### src/rtl/calc_pkg.sv
// calc_pkg: shared types for the calculator front-end.
//   state_t     - sequencer states
//   evt_t       - conditioned button events, declared in arbitration order
//                 (earlier value wins when several fire in one cycle)
//   BTN_*       - bit positions of the buttons in the raw/press vectors
//   pick_event  - same-cycle arbitration: clear > enter > total > digit
package calc_pkg;

  localparam int DIGIT_W_DEF = 4;

  localparam int NUM_BTN   = 4;
  localparam int BTN_DIGIT = 0;
  localparam int BTN_TOTAL = 1;
  localparam int BTN_ENTER = 2;
  localparam int BTN_CLEAR = 3;

  typedef enum logic [1:0] {
    EMPTY,
    ENTRY,
    HELD,
    BUSY
  } state_t;

  typedef enum logic [2:0] {
    EV_NONE,
    EV_CLEAR,
    EV_ENTER,
    EV_TOTAL,
    EV_DIGIT
  } evt_t;

  // Lower-priority events in the same cycle are simply lost.
  function automatic evt_t pick_event(input logic clr, input logic ent,
                                      input logic tot, input logic dig);
    if (clr) return EV_CLEAR;
    if (ent) return EV_ENTER;
    if (tot) return EV_TOTAL;
    if (dig) return EV_DIGIT;
    return EV_NONE;
  endfunction

endpackage

### src/rtl/btn_conditioner.sv
// btn_conditioner: one push-button front end.
//   raw   - asynchronous button level
//   press - 1-cycle registered pulse on each accepted (debounced) rising edge
// A 2-flop synchronizer feeds a debounce counter; the filtered level follows
// the synchronized level only after DEBOUNCE_CYCLES consecutive cycles of
// disagreement. Any agreeing cycle restarts the count.
module btn_conditioner #(
  parameter int DEBOUNCE_CYCLES = 4
) (
  input  logic clk,
  input  logic reset_n,
  input  logic raw,
  output logic press
);

  localparam int CNT_W = $clog2(DEBOUNCE_CYCLES + 1);
  localparam logic [CNT_W-1:0] CNT_LAST = CNT_W'(DEBOUNCE_CYCLES - 1);

  logic             sync1, sync2, filt;
  logic [CNT_W-1:0] cnt;

  always_ff @(posedge clk or negedge reset_n) begin
    if (!reset_n) begin
      sync1 <= 1'b0;
      sync2 <= 1'b0;
      filt  <= 1'b0;
      cnt   <= '0;
      press <= 1'b0;
    end else begin
      sync1 <= raw;
      sync2 <= sync1;
      press <= 1'b0;
      if (sync2 != filt) begin
        if (cnt == CNT_LAST) begin
          // Flip now; press is raised in the same edge so the event lines
          // up with the new filtered level. Releases give no pulse.
          filt  <= sync2;
          cnt   <= '0;
          press <= sync2;
        end else begin
          cnt <= cnt + 1'b1;
        end
      end else begin
        cnt <= '0;
      end
    end
  end

endmodule

### src/rtl/calc_input_sequencer.sv
// calc_input_sequencer: button front end and entry/store/add sequencer.
//   clk, reset_n             - clock, async active-low reset
//   btn_digit/enter/total/clear - raw asynchronous buttons
//   digit_val                - digit code captured on the digit event
//   dp_ready                 - datapath finished a store/add
//   cmd_shift/store/add/clear - 1-cycle registered command strobes
//   digit_out                - digit code accompanying cmd_shift
//   show                     - display accumulator (1) or entry (0)
//   entry_len                - digits in the entry register (saturating)
//   acc_valid                - accumulator holds an operand
//   busy                     - waiting on dp_ready
//   err                      - sticky entry overflow
module calc_input_sequencer
  import calc_pkg::*;
#(
  parameter int DEBOUNCE_CYCLES = 4,
  parameter int NUM_DIGITS      = 4,
  parameter int DIGIT_W         = DIGIT_W_DEF
) (
  input  logic                              clk,
  input  logic                              reset_n,
  input  logic                              btn_digit,
  input  logic [DIGIT_W-1:0]                digit_val,
  input  logic                              btn_enter,
  input  logic                              btn_total,
  input  logic                              btn_clear,
  input  logic                              dp_ready,
  output logic                              cmd_shift,
  output logic [DIGIT_W-1:0]                digit_out,
  output logic                              cmd_store,
  output logic                              cmd_add,
  output logic                              cmd_clear,
  output logic                              show,
  output logic [$clog2(NUM_DIGITS+1)-1:0]   entry_len,
  output logic                              acc_valid,
  output logic                              busy,
  output logic                              err
);

  localparam int LEN_W = $clog2(NUM_DIGITS + 1);
  localparam logic [LEN_W-1:0] LEN_MAX = LEN_W'(NUM_DIGITS);

  logic [NUM_BTN-1:0] raw, press;
  evt_t               ev;
  state_t             state;
  logic               armed;  // dp_ready is ignored during the strobe cycle

  always_comb begin
    raw            = '0;
    raw[BTN_DIGIT] = btn_digit;
    raw[BTN_TOTAL] = btn_total;
    raw[BTN_ENTER] = btn_enter;
    raw[BTN_CLEAR] = btn_clear;
  end

  for (genvar i = 0; i < NUM_BTN; i++) begin : g_btn
    btn_conditioner #(.DEBOUNCE_CYCLES(DEBOUNCE_CYCLES)) u_cond (
      .clk     (clk),
      .reset_n (reset_n),
      .raw     (raw[i]),
      .press   (press[i])
    );
  end

  assign ev = pick_event(press[BTN_CLEAR], press[BTN_ENTER],
                         press[BTN_TOTAL], press[BTN_DIGIT]);

  always_ff @(posedge clk or negedge reset_n) begin
    if (!reset_n) begin
      state     <= EMPTY;
      armed     <= 1'b0;
      cmd_shift <= 1'b0;
      cmd_store <= 1'b0;
      cmd_add   <= 1'b0;
      cmd_clear <= 1'b0;
      digit_out <= '0;
      show      <= 1'b0;
      entry_len <= '0;
      acc_valid <= 1'b0;
      busy      <= 1'b0;
      err       <= 1'b0;
    end else begin
      cmd_shift <= 1'b0;
      cmd_store <= 1'b0;
      cmd_add   <= 1'b0;
      cmd_clear <= 1'b0;

      // Captured on every digit press; only meaningful alongside cmd_shift.
      if (press[BTN_DIGIT]) digit_out <= digit_val;

      if (ev == EV_CLEAR) begin
        // Clear overrides everything, including an outstanding dp_ready wait.
        cmd_clear <= 1'b1;
        state     <= EMPTY;
        armed     <= 1'b0;
        show      <= 1'b0;
        entry_len <= '0;
        acc_valid <= 1'b0;
        busy      <= 1'b0;
        err       <= 1'b0;
      end else if (state == BUSY) begin
        if (!armed) begin
          armed <= 1'b1;
        end else if (dp_ready) begin
          acc_valid <= 1'b1;
          entry_len <= '0;
          err       <= 1'b0;
          busy      <= 1'b0;
          state     <= HELD;
        end
      end else begin
        unique case (ev)
          EV_ENTER: begin
            // Only a freshly typed entry is added; HELD/EMPTY re-store.
            if (state == ENTRY && acc_valid) cmd_add   <= 1'b1;
            else                             cmd_store <= 1'b1;
            state <= BUSY;
            busy  <= 1'b1;
            armed <= 1'b0;
          end
          EV_TOTAL: show <= ~show;
          EV_DIGIT: begin
            // entry_len is 0 in EMPTY/HELD, so only ENTRY can overflow.
            if (entry_len < LEN_MAX) begin
              cmd_shift <= 1'b1;
              entry_len <= entry_len + 1'b1;
              state     <= ENTRY;
            end else begin
              err <= 1'b1;
            end
          end
          default: ;
        endcase
      end
    end
  end

endmodule

### config.mk
export PLATFORM = asap7
export DESIGN_NAME = calc_input_sequencer
export DESIGN_NICKNAME = d
export VERILOG_FILES = /design/src/rtl/calc_pkg.sv /design/src/rtl/btn_conditioner.sv /design/src/rtl/calc_input_sequencer.sv
export SDC_FILE = /design/constraint.sdc
export NUM_CORES = 1
export LEC_CHECK = 0
export ABC_AREA = 1
export BUFFER_PORTS_ARGS = -buffer_cell BUFx4_ASAP7_75t_R
export CAP_MARGIN = 20
export CORE_ASPECT_RATIO = 0.9
export CORE_MARGIN = 0.75
export CORE_UTILIZATION = 40
export CORNER = BC
export CTS_BUF_LIST = BUFx8_ASAP7_75t_R BUFx16f_ASAP7_75t_R
export DETAILED_ROUTE_END_ITERATION = 12
export PLACE_DENSITY = 0.7
export SYNTH_ARGS = -nofsm -noshare
export SYNTH_HDL_FRONTEND = slang
export SYNTH_SLANG_ARGS = --single-unit
### constraint.sdc
# times in ps, capacitances in fF
create_clock -name clk -period 450 [get_ports clk]
set_input_delay 0 -clock clk [delete_from_list [all_inputs] [get_ports clk]]
set_output_delay 0 -clock clk [all_outputs]
set_load 5 [all_outputs]
==> impl_results.rst <==
.. list-table::
   :header-rows: 1

   * - Metric
     - Value
   * - Standard cell core area
     - ~71 um^2
   * - Total global-route track usage
     - ~5.5%
   * - Final critical-path setup slack
     - 281 ps
   * - Initial Util
     - 41.7%
   * - Wire length after detailed routing
     - 403 um
   * - Max Freq
     - between 5 and 6 GHz
   * - Cell types with the largest area share after synthesis
     - DFFASRHQNx1_ASAP7_75t_R 59%, NOR2x1_ASAP7_75t_R 6.5%, INVx1_ASAP7_75t_R 5.8%
   * - Crit path top cell by count
     - NAND2x2_ASAP7_75t_R
   * - Count of synthesis-stage warnings from yosys
     - 1
   * - Power density normalized to cell area
     - 14,400 mW/mm^2
   * - Run status
     - finished clean
   * - Cell types with the highest counts after synthesis
     - 46 x DFFASRHQNx1_ASAP7_75t_R, 39 x INVx1_ASAP7_75t_R, 22 x NOR2x1_ASAP7_75t_R, 14 x AND3x1_ASAP7_75t_R, 13 x NAND2x1_ASAP7_75t_R
   * - Most frequently used cell type in the post-synthesis netlist
     - DFFASRHQNx1_ASAP7_75t_R
   * - Post-synthesis register bit count
     - 46
   * - Global route total overflow
     - 0
   * - DR DRC count
     - 0
   * - Crit-path max cell delay
     - about 65 ps
   * - Post-Route Skew
     - ~2.3 ps
   * - Top flip-flop cell by instance count after synthesis
     - DFFASRHQNx1_ASAP7_75t_R
   * - Post-route fraction of the period consumed by the critical path
     - 37.5%
   * - Number of buffers on the longest clock path
     - 2
   * - Number of sinks handled by clock tree synthesis
     - 46
   * - Number of global-route vias before repair
     - ~1,800
   * - Data required time at the worst endpoint
     - 473 ps
   * - Global-route wire length before repair
     - 718 um
   * - Worst IR drop on VDD
     - 3630 uV
   * - Sum Neg Setup Slack
     - 0 ps
   * - Arrival time of the worst setup path
     - approximately 190 ps
   * - HPWL after detailed placement
     - 303 um
   * - Slack of the worst reg-to-reg path
     - 281 ps
   * - Finish-stage setup viols
     - 0
   * - Final critical path time including I/O delays and setup
     - approximately 170 ps
   * - Cell internal power dissipation
     - 340 uW
   * - Maximum fanout along the worst path
     - 7
   * - Total I/O pin count
     - 26
   * - Clock group share of total power
     - 20.6%
   * - Measured slew at the worst slew-check pin
     - 149 ps
   * - Number of nets with antenna violations after routing
     - 0
   * - Worst relative slew slack
     - between 50% and 60%
   * - Number of input and output port buffers inserted
     - 25
   * - Proportion of synthesized chip area in sequential cells
     - approximately 59%
   * - Routed vias
     - ~1,800
   * - Final core occ
     - 54.2%
   * - Avg Inst Size Synth
     - 0.156 um^2
   * - Post-synth top area share
     - approximately 60%
   * - Combined area of all synthesized cells
     - 29.4 um^2
   * - Proportion of register bits with asynchronous set or reset after synthesis
     - 100%
   * - Startpoint kind of the worst setup timing path
     - register
   * - Vertical extent of the die
     - 9.64 um
   * - Combinational group share of total power
     - 40.7%
   * - Critical path cell sequence
     - NAND2x2 > NOR2x2 > NAND2x2 > OAI21x1 > AOI21x1
   * - Path depth of the worst reg2reg path
     - 5
   * - Ratio of cells with drive above 1 in the final layout
     - 27.1%
   * - Max-capacitance violation count
     - 0
   * - Vias per cell
     - between 5 and 6
   * - Reg2Reg Launch Point
     - g_btn[3].u_cond.press$_DFF_PN0_
   * - Net load switching power
     - 212 uW
   * - Leakage
     - 0.0174 uW
   * - Total number of nets in the final design
     - 298
   * - Crit end category
     - register
   * - Dpl ws
     - 284 ps
   * - Num CTS Buffers
     - 5
   * - Number of instances resized during post-cts repair
     - 0
   * - Switching power share of the total
     - 38.4%
   * - Antenna fix cells
     - 0
   * - Overall power after layout
     - 552 uW
   * - Hold path endpoint
     - g_btn[3].u_cond.sync1$_DFF_PN0_
   * - Clock slew at the register clock pins of the worst setup and hold paths
     - about 14 ps
   * - Number of cell rows
     - 29
   * - Gate count after technology mapping
     - 189
   * - Clock Root Buffer
     - BUFx8_ASAP7_75t_R
   * - Final hold violation count
     - 0
   * - Maximum number of pins on one net before global-route repair
     - 47
   * - Final Max Tran Viols
     - 0
   * - GPL Wtd Cong
     - 0.553
   * - Unrepaired setup endpoints after global routing
     - no
   * - Count of TritonRoute iterations in the first routing pass
     - 2
   * - Number of different library cells in the post-synthesis netlist
     - 21
   * - Die X-Extent
     - between 10 and 15 um
   * - H-Tree Depth
     - 2
   * - Number of cells traversed by the worst hold path
     - 4
   * - Critical path class
     - reg2reg
   * - Sequential share of power
     - approximately two fifths
   * - Hold path startpoint
     - btn_clear
   * - Die area
     - slightly above 100 um^2
   * - Wirelength per Cell
     - 1.16 um
   * - Area growth from synthesis to final layout
     - 30.1%
   * - Post-synthesis cell type with the largest combined area
     - DFFASRHQNx1_ASAP7_75t_R
   * - Capturing point of the worst reg2reg path
     - entry_len[0]$_DFFE_PN0P_
   * - Source-to-sink clock delay at the later pin of the worst-skew pair
     - between 30 and 40 ps
   * - Clock tree from TritonCTS
     - done
   * - Path class of the lowest-slack min-delay path
     - in2reg
   * - Detailed Route Iter0 Violations
     - 36
   * - Slowest cell on the critical path
     - DFFASRHQNx1_ASAP7_75t_R
[worst max-delay path, delay by kind of cell (launching register included)]
| kind | cells | cell delay, ps |
|---|---|---|
| AND/OR/NAND/NOR | 3 | 65 |
| flip-flops | 1 | 65 |
| AO/OA/AOI/OAI | 2 | 23 |
[metrics by stage]
step / cell area, um^2 / hold slack, ps / std cells
3_5_place_dp: 35.5 / 6.31 / 316
4_1_cts: 38.3 / 1.86 / 346
3_3_place_gp: 35.5 / 6.27 / 316
2_1_floorplan: 31.4 / -16.9 / 234
5_1_grt: 38.3 / 0.762 / 346
6_report: 38.3 / 1.81 / 346
[layout make-up]
type | instances | area, um^2
fill | 363 | 32.3
sequential | 46 | 17.4
multi-input combinational | 99 | 9.90
timing repair buffer | 47 | 4.16
tie | 46 | 2.01
inverter | 42 | 1.90
tap | 58 | 1.69
clock buffer | 6 | 1.05
clock inverter | 2 | 0.146
[per-layer routing]
layer / GRT usage [%] / wire length, um
M2: 11.5 / 153
M3: 11.5 / 208
M4: 2.28 / 30
M5: 1.42 / 11
M6: 0 / 0
M7: 0 / 0
[cell usage in the layout (no fill, tap or decap), drive strengths merged]
cell type  instances
OR2                4
BUF               53
OAI21              9
OR4                2
AND2               7
DFFASRHQN         46
AND3              14
XOR2               1
NAND3              1
NOR3               1
TIEHI             46
NOR2              24
XNOR2              4
AO21              10
AOI21              7
INV               44
NAND2             15
[worst max-delay path by stage]
stage / startpoint / slack (ps) / cells after the start / to
floorplan: state[0]$_DFFE_PN0P_ / 298 / 6 / state[1]$_DFFE_PN0P_
CTS: g_btn[3].u_cond.press$_DFF_PN0_ / 282 / 5 / entry_len[0]$_DFFE_PN0P_
global placement: g_btn[3].u_cond.press$_DFF_PN0_ / 287 / 5 / state[1]$_DFFE_PN0P_
global route: g_btn[3].u_cond.press$_DFF_PN0_ / 276 / 5 / state[1]$_DFFE_PN0P_
finish: g_btn[3].u_cond.press$_DFF_PN0_ / 281 / 5 / entry_len[0]$_DFFE_PN0P_
detailed placement: g_btn[3].u_cond.press$_DFF_PN0_ / 284 / 5 / entry_len[1]$_DFFE_PN0P_
[logic make-up after synthesis]
logic type / after synthesis / share of synthesized area, %
and+or+nand+nor: 68 / 21.6
DFF: 46 / 59.3
buffers and inverters: 43 / 6.94
AOI/OAI and AO/OA: 26 / 9.32
xor gates and xnor gates: 5 / 2.73
other: 1 / 0.149
[power groups by stage]
stage | logic, uW | registers, uW | clock network (uW)
final | 225 | 214 | 113
after global routing | 236 | 217 | 119
after CTS | 226 | 214 | 115
after detailed placement | 221 | 217 | 0
after global placement | 219 | 216 | 0
after floorplan | 180 | 212 | 0
[timing repair]
item / in CTS / in global routing
endpoints found under the hold margin: 54 / 0
setup buffers: 0 / 0
hold buffers: 22 / 0
[state kept, by name, summed over array words and instances, names as in the netlist, 2 cells and up]
signal,cells
g_btn.u_cond.sync2,4
g_btn.u_cond.sync1,4
state,2
entry_len,3
digit_out,4
g_btn.u_cond.filt,4
g_btn.u_cond.cnt,12
g_btn.u_cond.press,4
(Power assumes the default switching activity.)
